===== config.mk =====
export PLATFORM = ihp-sg13g2
export DESIGN_NAME = axi_lite_write_master
export DESIGN_NICKNAME = d
export VERILOG_FILES = /design/src/rtl/axi_lite_write_master.sv
export SDC_FILE = /design/constraint.sdc
export NUM_CORES = 1
export LEC_CHECK = 0
export BUFFER_PORTS_ARGS = -buffer_cell sg13g2_buf_2
export CAP_MARGIN = 0
export CORE_MARGIN = 22
export CORE_UTILIZATION = 32
export DETAILED_ROUTE_END_ITERATION = 8
export PLACE_DENSITY = 0.53
export SLEW_MARGIN = 20
export SYNTH_ARGS = -nofsm -noshare
export SYNTH_HDL_FRONTEND = slang
export SYNTH_SLANG_ARGS = --single-unit

===== constraint.sdc =====
create_clock -name ACLK -period 1.5 [get_ports ACLK]
set_input_delay 0.45 -clock ACLK [delete_from_list [all_inputs] [get_ports ACLK]]
set_output_delay 0.45 -clock ACLK [all_outputs]
set_load 0.02 [all_outputs]

===== src/rtl/axi_lite_write_master.sv =====
// AXI4-Lite single-beat write master: one user request in, one AW+W+B transaction out.
// Latency: accept at cycle 0, AW/W valid cycle 1, BREADY cycle 2, done_valid cycle 3 with a zero-wait slave.
// Backpressure: req_ready low while a write is in flight; AW/W held until their READY; BREADY only after both.
module axi_lite_write_master #(
    parameter int ADDR_WIDTH = 32,
    parameter int DATA_WIDTH = 32
) (
    input  logic                      ACLK,
    input  logic                      ARESETn,

    input  logic                      req_valid,
    output logic                      req_ready,
    input  logic [ADDR_WIDTH-1:0]     req_addr,
    input  logic [DATA_WIDTH-1:0]     req_data,
    input  logic [DATA_WIDTH/8-1:0]   req_strb,
    input  logic [2:0]                req_prot,

    output logic                      done_valid,
    output logic [1:0]                done_resp,

    output logic                      AWVALID,
    input  logic                      AWREADY,
    output logic [ADDR_WIDTH-1:0]     AWADDR,
    output logic [2:0]                AWPROT,

    output logic                      WVALID,
    input  logic                      WREADY,
    output logic [DATA_WIDTH-1:0]     WDATA,
    output logic [DATA_WIDTH/8-1:0]   WSTRB,

    input  logic                      BVALID,
    output logic                      BREADY,
    input  logic [1:0]                BRESP,

    output logic [7:0]                err_count
);

    localparam int STRB_WIDTH = DATA_WIDTH / 8;

    localparam logic [1:0] S_IDLE      = 2'd0;
    localparam logic [1:0] S_SEND      = 2'd1;
    localparam logic [1:0] S_WAIT_RESP = 2'd2;

    localparam logic [1:0] RESP_OKAY   = 2'b00;
    localparam logic [7:0] ERR_MAX     = 8'hFF;

    logic [1:0]            r_state;
    logic                  r_req_ready;
    logic                  r_awvalid;
    logic                  r_wvalid;
    logic                  r_bready;
    logic                  r_aw_done;
    logic                  r_w_done;
    logic                  r_done_valid;
    logic [1:0]            r_done_resp;
    logic [7:0]            r_err_count;
    logic [ADDR_WIDTH-1:0] r_awaddr;
    logic [2:0]            r_awprot;
    logic [DATA_WIDTH-1:0] r_wdata;
    logic [STRB_WIDTH-1:0] r_wstrb;

    logic w_accept;
    logic w_aw_hs;
    logic w_w_hs;
    logic w_aw_done;
    logic w_w_done;
    logic w_b_hs;

    // req_ready is only ever high in IDLE, but gate on state too so the intent is explicit
    assign w_accept  = (r_state == S_IDLE) && req_valid && r_req_ready;
    assign w_aw_hs   = r_awvalid && AWREADY;
    assign w_w_hs    = r_wvalid && WREADY;
    // A channel counts as done if it finished earlier or is finishing this cycle
    assign w_aw_done = r_aw_done || w_aw_hs;
    assign w_w_done  = r_w_done || w_w_hs;
    // BREADY is low outside WAIT_RESP, so an early BVALID can never complete here
    assign w_b_hs    = BVALID && r_bready;

    // Transaction sequencing and the registered handshake outputs
    always_ff @(posedge ACLK or negedge ARESETn) begin
        if (!ARESETn) begin
            r_state      <= S_IDLE;
            r_req_ready  <= 1'b0;
            r_awvalid    <= 1'b0;
            r_wvalid     <= 1'b0;
            r_bready     <= 1'b0;
            r_aw_done    <= 1'b0;
            r_w_done     <= 1'b0;
            r_done_valid <= 1'b0;
        end else begin
            r_done_valid <= 1'b0;
            case (r_state)
                S_IDLE: begin
                    // Also raises req_ready on the first edge after reset release
                    r_req_ready <= 1'b1;
                    if (w_accept) begin
                        r_req_ready <= 1'b0;
                        r_awvalid   <= 1'b1;
                        r_wvalid    <= 1'b1;
                        r_aw_done   <= 1'b0;
                        r_w_done    <= 1'b0;
                        r_state     <= S_SEND;
                    end
                end
                S_SEND: begin
                    if (w_aw_hs) begin
                        r_awvalid <= 1'b0;
                        r_aw_done <= 1'b1;
                    end
                    if (w_w_hs) begin
                        r_wvalid <= 1'b0;
                        r_w_done <= 1'b1;
                    end
                    if (w_aw_done && w_w_done) begin
                        r_bready <= 1'b1;
                        r_state  <= S_WAIT_RESP;
                    end
                end
                S_WAIT_RESP: begin
                    if (w_b_hs) begin
                        r_bready     <= 1'b0;
                        r_done_valid <= 1'b1;
                        r_req_ready  <= 1'b1;
                        r_state      <= S_IDLE;
                    end
                end
                default: begin
                    r_state     <= S_IDLE;
                    r_req_ready <= 1'b0;
                    r_awvalid   <= 1'b0;
                    r_wvalid    <= 1'b0;
                    r_bready    <= 1'b0;
                end
            endcase
        end
    end

    // Payload capture on accept; values are kept after the handshakes, never cleared
    always_ff @(posedge ACLK or negedge ARESETn) begin
        if (!ARESETn) begin
            r_awaddr <= '0;
            r_awprot <= '0;
            r_wdata  <= '0;
            r_wstrb  <= '0;
        end else if (w_accept) begin
            r_awaddr <= req_addr;
            r_awprot <= req_prot;
            r_wdata  <= req_data;
            r_wstrb  <= req_strb;
        end
    end

    // Completion response capture and saturating error counter
    always_ff @(posedge ACLK or negedge ARESETn) begin
        if (!ARESETn) begin
            r_done_resp <= 2'b00;
            r_err_count <= 8'h00;
        end else if (w_b_hs) begin
            r_done_resp <= BRESP;
            if ((BRESP != RESP_OKAY) && (r_err_count != ERR_MAX)) begin
                r_err_count <= r_err_count + 8'h01;
            end
        end
    end

    assign req_ready  = r_req_ready;
    assign done_valid = r_done_valid;
    assign done_resp  = r_done_resp;
    assign AWVALID    = r_awvalid;
    assign AWADDR     = r_awaddr;
    assign AWPROT     = r_awprot;
    assign WVALID     = r_wvalid;
    assign WDATA      = r_wdata;
    assign WSTRB      = r_wstrb;
    assign BREADY     = r_bready;
    assign err_count  = r_err_count;

endmodule


[Word-level counts from Yosys, hierarchy flattened]
Cells that the tools add are included.
Storage, ports and cells
  bits in registers: 90
  logic and storage cells: 68
  output and inout port bits: 86
Operators by class
  bitwise gates (word level): 3
  mux-type cells: 22
  add/sub/neg operators: 1
  eq/ne operators: 8
  reductions and logical operators: 20
Operator list (number)
  3-bit AND reduction: 6
  1-bit two-way mux: 12
  1-bit one-hot mux with 3 select lines: 4
  2-bit != test, second input constant: 5
  8-bit by 1-bit adder with 8-bit output, second input constant: 1
  8-bit != test, second input constant: 1
  1-bit logical AND: 7
  2-bit two-way mux: 3
  2-bit one-hot mux with 3 select lines: 1
  1-bit one-hot mux with 2 select lines: 2
  2-bit AND reduction: 2
  2-bit nonzero test: 2
  1-bit inverter: 3
  2-bit by 1-bit == test with 1-bit output, second input constant: 1
  2-bit == test, second input constant: 1
  2-bit zero test: 1
  1-bit logical OR: 2

[Longest topological paths before layout]
Gate-level depths: netlist of run 1.
  word-level depth: 5
  depth in mapped cells: 5
  gate-level depth less buffers: 4

[Worst setup path before layout of run 1]
OpenSTA, ideal clock, no wires.
  kind: input to register
  start point: input port req_valid
  end point: register r_awaddr[10] (netlist: AWADDR[10])
  cell stages on the path: 5
  path slack: 0.374 ns
  arrival: 1.004 ns
  buffers on the path: 2
  path through: nand2_1 nor3_2 buf_8 buf_8 mux2_1
Between the ends
  word-level cells in the longest chain between the ends: 2
Ends and longest elaborated chain
  from (decl): RTL line 11  | input logic req_valid,
  1-bit logical AND (2 in a row): RTL line 70  | assign w_accept = (r_state == S_IDLE) && req_valid && r_req_ready;
  to (signal assigned): RTL line 146  | r_awaddr <= req_addr;
  to (decl): RTL line 57  | logic [ADDR_WIDTH-1:0] r_awaddr;
No other way between the ends.
A chain may end at the register's enable or synchronous reset.

[Worst setup path in the final report of run 1]
  start point: register r_req_ready (netlist: req_ready)
  end point: register r_wdata[18] (netlist: WDATA[18])
Between the ends
  word-level cells in the longest chain between the ends: 1
Ends and longest elaborated chain
  from (decl): RTL line 48  | logic r_req_ready;
  from (signal assigned): RTL line 83  | r_req_ready <= 1'b0;
  from (signal assigned): RTL line 95  | r_req_ready <= 1'b1;
  from (signal assigned): RTL line 97  | r_req_ready <= 1'b0;
  1-bit logical AND: RTL line 70
  to (signal assigned): RTL line 148  | r_wdata <= req_data;
  to (decl): RTL line 59  | logic [DATA_WIDTH-1:0] r_wdata;
No other way between the ends.

==> impl_metrics.py, run 1 <==
metrics = {
    "critical_path": {
        "worstPathArrival_ns": 1.31,
        "critical_path_class": "reg -> reg",
        "startpoint_type": "register",
        "crit_fanout": 8,
        "endpoint_kind": "register",
        "worstPathRequired_ns": 1.67,
    },
    "grt": {
        "grtUsageTotal_pct": 5.558,
        "grt_max_degree": 17,
        "antenna_found_initial": 0,
        "overflow": 0,
        "grt_pass1_vias": 2838,
        "grt_pass1_wl_um": 20870,
    },
    "synthesis": {
        "ys_seq_area_share_pct": 67.71,
        "ys_types": 23,
        "ys_ff_latch": 90,
        "syn-cell-area_um2": 6512,
        "syn_nets": 313,
        "postSynthAreaPerCell_um2": 27.83,
        "yosys_warnings": 1,
        "synth_top_area_share_pct": 67.71,
        "synth_area_leaders": "dfrbpq_1 68%, mux2_1 21%, buf_8 2.5%",
        "syn_inst": 234,
        "synth_top_area_cell": "dfrbpq_1",
    },
    "final_layout": {
        "layout_common_cells": "175 x buf_2, 90 x dfrbpq_1, 76 x mux2_1",
        "finalNetCount": 519,
        "multi_input_area_um2": 1887,
        "fillers": 1169,
        "antenna-diode-count": 0,
        "area_delta_synth_final_pct": 36.56,
        "mostFrequentLayoutCell": "buf_2",
        "ff_latch_area_um2": 4409,
        "drive_above_1_share_pct": 45.05,
        "fin_util_pct": 44.60,
    },
    "sta": {
        "fin_tns_setup_ns": 0,
        "setup_viol": 0,
        "drv_fanout": 1,
        "hold_violations": 0,
        "maxSlewViolCount": 0,
        "clock-skew-final_ns": 0.003792,
        "worst_pin_slew_ns": 0.2414,
        "grt_setup_unrepaired": "false",
        "finalCriticalPeriod_ns": 1.144,
        "max_freq_mhz": 874.0,
        "max_slew_margin_pct": 90.37,
        "finalCritPeriodShare_pct": 76.28,
    },
    "drt": {
        "wirelength_um": 14440,
        "wire_per_inst_um": 32.52,
        "via_per_inst": 5.583,
        "drtPass1Iterations": 4,
        "drtIter0Drc": 75,
        "drtAntennaViolNets": 0,
        "drc_errors": 0,
        "route.vias.total": 2479,
    },
    "power_and_ir_drop": {
        "ir_worst_vdd_uv": 13960,
        "power.switching_mw": 2.585,
        "swShare_pct": 24.67,
        "p_comb_share_pct": 27.8,
        "p_clk_share_pct": 22.3,
        "power-per-cell-area_nw_per_um2": 1178,
        "p_leak_nw": 759.4,
        "internal_power_mw": 7.893,
        "seqPwrFrac_pct": 49.9,
    },
    "cts": {
        "clkSinkCount": 90,
        "cts_setup_buffers": 0,
        "htreeDepth": 4,
        "cts_tree": "done",
        "clock_path_buffers": 2,
        "cts_hold_buf": 0,
        "cts-root-buf": "buf_8",
        "path_clk_slew_ns": 0.03,
        "numCtsBuffers": 17,
        "clock_latency_ns": 0.29,
        "cts_resized": 0,
    },
    "floorplan": {
        "die_w_um": 186.7,
        "dieArea_um2": 34840,
        "tap_cells": 0,
        "row_count": 37,
        "io_pins": 165,
        "start_util_pct": 32.66,
        "core_area_um2": 19940,
        "die_h_um": 186.7,
    },
    "placed_design": {
        "gp_congestion": 0.5448,
        "dpl.hpwl_um": 11870,
        "port_buffers": 164,
    },
    "worst_hold_path": {
        "hp-class": "reg -> reg",
    },
    "status": {
        "outcome": "complete, but fails checks",
        "violations": "fanout limit",
    },
    "flow_run": {
        "cap_violations": 0,
    },
}
[cell families (layout without fill, tap and decap cells)]
group                  Yosys count  after routing  share of synthesized area (%)
AO/OA/AOI/OAI                   18             18                          2.646
XOR/XNOR                         1              1                         0.2229
buffers and inverters           14            224                          3.316
flip-flops                      90             90                          67.71
multiplexers                    76             76                          21.18
AND/OR/NAND/NOR                 35             35                          4.932
[power groups by stage]
| stage | Combinational (mW) | Clock [mW] | Sequential, mW |
|---|---|---|---|
| 2_1_floorplan | 1.19 | 0 | 5.81 |
| 6_report | 2.91 | 2.34 | 5.22 |
| 5_1_grt | 3.16 | 2.49 | 5.33 |
| 3_3_place_gp | 2.95 | 0 | 5.27 |
| 4_1_cts | 2.98 | 2.40 | 5.24 |
| 3_5_place_dp | 2.96 | 0 | 5.27 |
[per-layer routing]
| layer | vias to the layer above | share of wire (%) | routed length (um) | track usage, % |
|---|---|---|---|---|
| Metal1 | 1320 | - | - | - |
| Metal5 | - | 0 | 0 | 0 |
| Metal3 | 8 | 49 | 7138 | 9.591 |
| Metal4 | 0 | 0.17 | 25 | 0 |
| Metal2 | 1151 | 50 | 7276 | 13.01 |
[path summary, 6_finish.rpt]
path / startpoint / end / slack [ns] / cells after the start
hold reg to reg: err_count[3] / err_count[3] / 0.31 / 2
setup reg to reg: req_ready / WDATA[18] / 0.36 / 5
setup / recovery: req_ready / WDATA[18] / 0.36 / 5
min in group asynchronous: ARESETn / AWADDR[0] / 0.49 / 2
max in group asynchronous: ARESETn / WDATA[26] / 0.65 / 3
hold / removal: err_count[3] / err_count[3] / 0.31 / 2
[sequential cells by signal, summed over array words and instances (netlist names), 2 cells and up]
name       count
WDATA         32
err_count      8
done_resp      2
AWADDR        32
r_state        2
WSTRB          4
AWPROT         3
[stage by stage]
| stage | hold slack (ns) | power (mW) | setup slack, ns | instance area, um^2 | cells |
|---|---|---|---|---|---|
| 6_report | 0.3084 | 10.48 | 0.3558 | 8892 | 444 |
| 5_1_grt | 0.3132 | 10.98 | 0.2452 | 8892 | 444 |
| 4_1_cts | 0.3078 | 10.62 | 0.3325 | 8892 | 444 |
| 3_5_place_dp | 0.2980 | 8.228 | 0.05594 | 8110 | 421 |
| 3_3_place_gp | 0.2982 | 8.217 | 0.08823 | 8110 | 421 |
| 2_1_floorplan | 0.2799 | 7.008 | 0.3735 | 6512 | 234 |
[worst max-delay path, cell delays in order, from the launching register on]
cell,delay [ns]
dfrbpq_1,0.21
nand2_1,0.12
nor3_2,0.17
buf_2,0.20
buf_2,0.16
mux2_1,0.18
[Yosys cell counts]
cell type / number
nand2_2: 1
a22oi_1: 1
nand2b_1: 1
a21o_1: 2
and3_1: 2
nor3_2: 2
nand3_1: 1
and2_1: 1
buf_4: 1
nand2_1: 10
or2_2: 1
a21oi_1: 5
buf_8: 7
nor3_1: 2
dfrbpq_1: 90
inv_1: 5
mux2_1: 76
o21ai_1: 10
and4_1: 1
nand4_1: 4
nor2_1: 9
xnor2_1: 1
buf_2: 1
[final cells by class]
| type | count | area share, % |
|---|---|---|
| clock inverters | 6 | 0.3673 |
| flip-flops and latches | 90 | 49.58 |
| inverters | 5 | 0.3061 |
| multi-input cells | 130 | 21.22 |
| clock buffers | 17 | 8.427 |
| repair buffers | 196 | 20.10 |
(Power assumes the default switching activity.)
==> run 2: changes to the inputs <==
ABC_AREA = 1   (was default)
PLACE_DENSITY = 0.55   (was 0.53)
clock period = 1 ns   (was 1.5 ns; I/O delays follow)
==> run 2 against run 1 <==
Synthesized cell count up 8.1%; synthesized area shrank 0.33%; die area shrank 0.25%; worst setup slack worse by 0.29 ns; wire length increased by 0.91%; maximum frequency rose by 22%; critical path depth up 1; clock skew about the same; highest routed layer unchanged; critical path type unchanged; the flow still finishes with violations (fanout limit); clock-buffer cell count stayed put; core utilization up 2.6 points; register-to-register slack worse by 0.29 ns.
==> impl_metrics.py, run 2 <==
metrics = {
    "drt": {
        "wire_per_inst_um": 30.17,
        "via_per_inst": 5.215,
        "wirelength_um": 14570,
        "drc_errors": 0,
        "drtIter0Drc": 74,
        "wl_metal2_um": 8238,
        "drtPass1Iterations": 4,
        "route.metal4.wl_um": 79,
        "drtAntennaViolNets": 0,
        "route.metal3.wl_um": 6252,
        "route.vias.total": 2519,
    },
    "synthesis": {
        "synth_common_cells": "90 x dfrbpq_1, 73 x mux2_1, 25 x nand2_1, 13 x inv_1, 8 x nand3_1",
        "ys.flop_type": "dfrbpq_1",
        "ys_seq_area_share_pct": 67.93,
        "yosys_warnings": 1,
        "postSynthAreaPerCell_um2": 25.65,
        "synth_area_leaders": "dfrbpq_1 68%, mux2_1 20%, nand2_1 2.8%",
        "ys_types": 20,
        "syn_inst": 253,
        "synth_top_area_cell": "dfrbpq_1",
        "synth_top_area_share_pct": 67.93,
        "ys_ff_latch": 90,
        "syn-cell-area_um2": 6490,
        "syn_nets": 332,
        "synth.most_common_cell": "dfrbpq_1",
    },
    "cts": {
        "htreeDepth": 4,
        "cts_hold_buf": 0,
        "clkSinkCount": 90,
        "clock_path_buffers": 2,
        "numCtsBuffers": 17,
        "clock_latency_ns": 0.29,
        "cts_tree": "done",
        "cts-root-buf": "buf_8",
        "path_clk_slew_ns": 0.03,
    },
    "floorplan": {
        "dieArea_um2": 34750,
        "tap_cells": 0,
        "die_w_um": 186.4,
        "core_area_um2": 19870,
        "start_util_pct": 32.66,
        "die_h_um": 186.4,
        "row_count": 37,
        "io_pins": 165,
    },
    "power_and_ir_drop": {
        "p_leak_nw": 731.4,
        "power-per-cell-area_nw_per_um2": 1686,
        "ir_worst_vdd_uv": 16820,
    },
    "sta": {
        "drv_fanout": 1,
        "maxSlewViolCount": 0,
        "finalCritPeriodShare_pct": 93.84,
        "clock-skew-final_ns": 0.003783,
        "holdWs_ns": 0.1964,
        "fin_tns_setup_ns": 0,
        "max_slew_margin_pct": 93.31,
        "setup_viol": 0,
        "max_freq_mhz": 1066,
        "worst_pin_slew_ns": 0.1678,
        "hold_violations": 0,
        "finalCriticalPeriod_ns": 0.9384,
    },
    "placed_design": {
        "port_buffers": 164,
        "dpl.hpwl_um": 12020,
        "gp_congestion": 0.5438,
    },
    "final_layout": {
        "mostFrequentLayoutCell": "buf_2",
        "layout_common_cells": "176 x buf_2, 84 x dfrbpq_1, 73 x mux2_1",
        "antenna-diode-count": 0,
        "finalNetCount": 558,
        "area_delta_synth_final_pct": 44.48,
        "drive_above_1_share_pct": 46.38,
    },
    "grt": {
        "grt_max_degree": 17,
        "overflow": 0,
        "grtUsageTotal_pct": 5.810,
        "antenna_found_initial": 0,
        "grt_pass1_vias": 2969,
        "grt_pass1_wl_um": 21530,
    },
    "status": {
        "outcome": "complete, but fails checks",
        "violations": "fanout limit",
    },
    "worst_hold_path": {
        "hp-start": "req_strb[2]",
        "hp-class": "in -> reg",
    },
    "critical_path": {
        "startpoint": "err_count[1]",
        "r2r-start": "err_count[1]",
        "worstPathArrival_ns": 1.10,
        "crit_fanout": 6,
        "worstPathRequired_ns": 1.17,
        "critical_path_class": "reg -> reg",
        "startpoint_type": "register",
        "endpoint_kind": "register",
    },
    "flow_run": {
        "cap_violations": 0,
    },
}
-- run 2: cell types whose count changed after synthesis, sizes merged, moves of 3 or more --
| cell | before | now |
|---|---|---|
| nand2 | 11 | 28 |
| inv | 5 | 13 |
| nand3 | 1 | 8 |
| nor2 | 9 | 5 |
| mux2 | 76 | 73 |
| o21ai | 10 | 7 |
-- run 2: final timing paths --
| path | to | slack [ns] | depth (start not counted) |
|---|---|---|---|
| worst min register to register | r_aw_done | 0.30 | 2 |
| worst max-delay path | err_count[7] | 0.06 | 6 |
| worst max register to register | err_count[7] | 0.06 | 6 |
| max in group asynchronous | WDATA[3] | 0.42 | 3 |
| min in group asynchronous | AWADDR[3] | 0.28 | 1 |
| worst min-delay path | WSTRB[2] | 0.20 | 2 |
-- run 2: metal layers --
layer	up-vias	global-route usage, %	share of wire, %
Metal3	11	9.006	43
Metal4	0	0	0.54
Metal1	1399	-	-
Metal5	-	0	0
Metal2	1109	14.92	57
-- run 2: logic make-up after synthesis --
group	after synthesis	synth area share, %
compound gates	12	1.677
flops	90	67.93
buf+inv	21	2.181
simple gates	54	7.129
mux	73	20.41
xor+xnor	3	0.6710
-- run 2: critical path, cell delays in order, from the launching register on --
cell and delay (ns):
dfrbpq_2 0.20, nand2_2 0.07, nor3_2 0.11, buf_2 0.13, nand4_1 0.13, buf_1 0.10
o21ai_1 0.07
-- run 2: area by class of cell --
class | instances | area, um^2
clock buffers | 17 | 749.3
clock inverters | 6 | 32.66
fillers | 1157 | 10490
inverters | 13 | 72.58
multi-input cells | 142 | 1950
flip-flops and latches | 90 | 4420
repair buffers | 215 | 2152
-- run 2: repair_timing --
action	in CTS	in global routing
setup endpoints to repair	1	77
resized for setup	1	11
setup buffers	0	7
pin swaps	0	2
-- run 2: metrics by stage --
stage	worst slack [ns]	instance area [um^2]	power [mW]	instances	utilization (%)
final	0.06162	9377	15.81	483	47.19
after global routing	-0.007706	9377	16.58	483	47.19
after CTS	0.007379	9270	15.97	476	46.65
after detailed placement	-0.1343	8486	12.40	453	42.70
after global placement	-0.1229	8486	12.35	453	42.70
after floorplan	-0.07164	6501	10.23	253	-
-- run 2: report_power, final --
part / switching [mW] / internal [mW] / total [mW]
clock network: 1.09 / 2.41 / 3.50
registers: 0.566 / 7.22 / 7.79
logic: 2.17 / 2.36 / 4.52
total: 3.82 / 12.0 / 15.8
==> run 3: changes to the inputs <==
PLACE_DENSITY = 0.59   (was 0.55)
==> run 3 against run 2 <==
The run still ends with fanout limit unresolved; total power rose by 1.6%; wire length increased by 3.8%; die area unchanged; worst hold slack got worse by 0.0014 ns; first-iteration DRC count increased by 24%; sequential share of layout area shrank 0.60 points; cell area grew 1.3%; clock-buffer cell count increased by 9; combinational power grew 2%; via count up 0.12%; core utilization increased by 0.59 points.
==> impl_metrics.py, run 3 (synthesis results as in run 2) <==
metrics = {
    "final_layout": {
        "drive_above_1_share_pct": 45.49,
        "finalNetCount": 554,
        "ff_latch_area_um2": 4418,
        "multi_input_area_um2": 1956,
        "mostFrequentLayoutCell": "buf_2",
        "fillers": 1155,
        "antenna-diode-count": 0,
        "design_area_um2": 9495,
        "layout.cells.non_filler": 488,
        "layout_common_cells": "170 x buf_2, 85 x dfrbpq_1, 73 x mux2_1",
        "area_delta_synth_final_pct": 46.30,
    },
    "critical_path": {
        "critical_path_class": "reg -> out",
        "startpoint_type": "register",
        "worstPathRequired_ns": 0.70,
        "ff2ff_path_depth": 6,
        "path_buf_inv": 1,
        "r2r_setup_slack_ns": 0.06,
        "reg2reg_to": "err_count[6]",
        "max_stage_delay_ns": 0.23,
        "worstPathArrival_ns": 0.64,
        "endpoint_kind": "output port",
        "slowest_stage": "dfrbpq_2",
        "r2r-start": "err_count[1]",
        "worstPathCellList": "buf_2",
        "crit_fanout": 8,
        "startpoint": "err_count[4]",
        "cp_top_family": "flip-flops",
    },
    "drt": {
        "via_per_inst": 5.168,
        "route.vias.total": 2522,
        "drtIter0Drc": 92,
        "wire_per_inst_um": 31.00,
        "drc_errors": 0,
        "drtPass1Iterations": 4,
        "drtAntennaViolNets": 0,
        "wirelength_um": 15130,
    },
    "cts": {
        "numCtsBuffers": 17,
        "cts_hold_buf": 0,
        "clkSinkCount": 90,
        "path_clk_slew_ns": 0.03,
        "htreeDepth": 4,
        "clock_latency_ns": 0.29,
        "clock_path_buffers": 2,
        "cts_tree": "done",
        "cts-root-buf": "buf_8",
    },
    "power_and_ir_drop": {
        "ir_worst_vdd_uv": 15330,
        "p_total_mw": 16.06,
        "p_leak_nw": 724.8,
        "power-per-cell-area_nw_per_um2": 1691,
    },
    "sta": {
        "setup_ws_ns": 0.05924,
        "holdWs_ns": 0.1950,
        "clock-skew-final_ns": 0.002532,
        "max_freq_mhz": 1063,
        "drv_fanout": 1,
        "max_slew_margin_pct": 90.48,
        "finalCritPeriodShare_pct": 94.08,
        "finalCriticalPeriod_ns": 0.9408,
        "worst_pin_slew_ns": 0.2387,
        "maxSlewViolCount": 0,
        "hold_violations": 0,
        "setup_viol": 0,
    },
    "worst_hold_path": {
        "hold_depth": 2,
        "hp-class": "in -> reg",
        "min_delay_worst_endpoint": "WDATA[19]",
        "hp-start": "req_data[19]",
    },
    "status": {
        "outcome": "complete, but fails checks",
        "violations": "fanout limit",
    },
    "placed_design": {
        "dpl_cell_area_um2": 8533,
        "gp_congestion": 0.5638,
        "place_inst": 453,
        "dpl.hpwl_um": 12240,
        "port_buffers": 164,
        "post-place-ws_ns": -0.1536,
    },
    "floorplan": {
        "io_pins": 165,
        "die_w_um": 186.4,
        "row_count": 37,
        "start_util_pct": 32.66,
        "dieArea_um2": 34750,
        "die_h_um": 186.4,
        "tap_cells": 0,
        "core_area_um2": 19870,
    },
    "grt": {
        "grtUsageTotal_pct": 5.923,
        "overflow": 0,
        "grt_pass1_vias": 2946,
        "grt_max_degree": 17,
        "grt_pass1_wl_um": 21870,
        "antenna_found_initial": 0,
    },
    "flow_run": {
        "cap_violations": 0,
    },
}
==> run 3: changes by cell type in the layout (fill, tap and decap cells not counted), sizes merged <==
cell	delta
buf	+5
==> run 3: repair_timing <==
item	CTS	global route
setup buffers	0	3
setup endpoints to repair	11	84
endpoints found under the hold margin	0	0
pin swaps	0	2
gates resized for setup	3	12
==> run 3: cell type report <==
| class | instances | share of cell area, % |
|---|---|---|
| Clock buffer | 26 | 8.580 |
| Inverter | 13 | 0.7453 |
| Sequential cell | 90 | 46.53 |
| Timing Repair Buffer | 211 | 23.20 |
| Clock inverter | 6 | 0.3440 |
| Multi-Input combinational cell | 142 | 20.60 |
==> run 3: per-layer routing <==
layer / vias to the layer above / GRT usage (%) / wire, um
Metal5: - / 0 / 0
Metal1: 1403 / - / -
Metal2: 1111 / 13.81 / 7810
Metal4: 0 / 0 / 29
Metal3: 8 / 10.25 / 7290
==> run 3: where the power goes <==
part / switching [mW] / internal (mW)
Sequential: 0.578 / 7.22
Combinational: 2.22 / 2.38
Clock: 1.15 / 2.51
==> run 3: how the worst max path moves through the flow <==
stage / cells past startpoint / to / slack, ns
2_1_floorplan: 6 / err_count[4] / -0.07
3_3_place_gp: 6 / WDATA[23] / -0.12
3_5_place_dp: 6 / WDATA[23] / -0.15
4_1_cts: 5 / WDATA[24] / -0.01
5_1_grt: 7 / err_count[2] / -0.01
6_report: 1 / err_count[4] / 0.06
==> run 3: stage by stage <==
step	setup TNS, ns	util (%)
2_1_floorplan	-0.4205	-
3_3_place_gp	-6.034	42.94
3_5_place_dp	-8.093	42.94
4_1_cts	-0.06704	47.30
5_1_grt	-0.01647	47.78
6_report	0	47.78
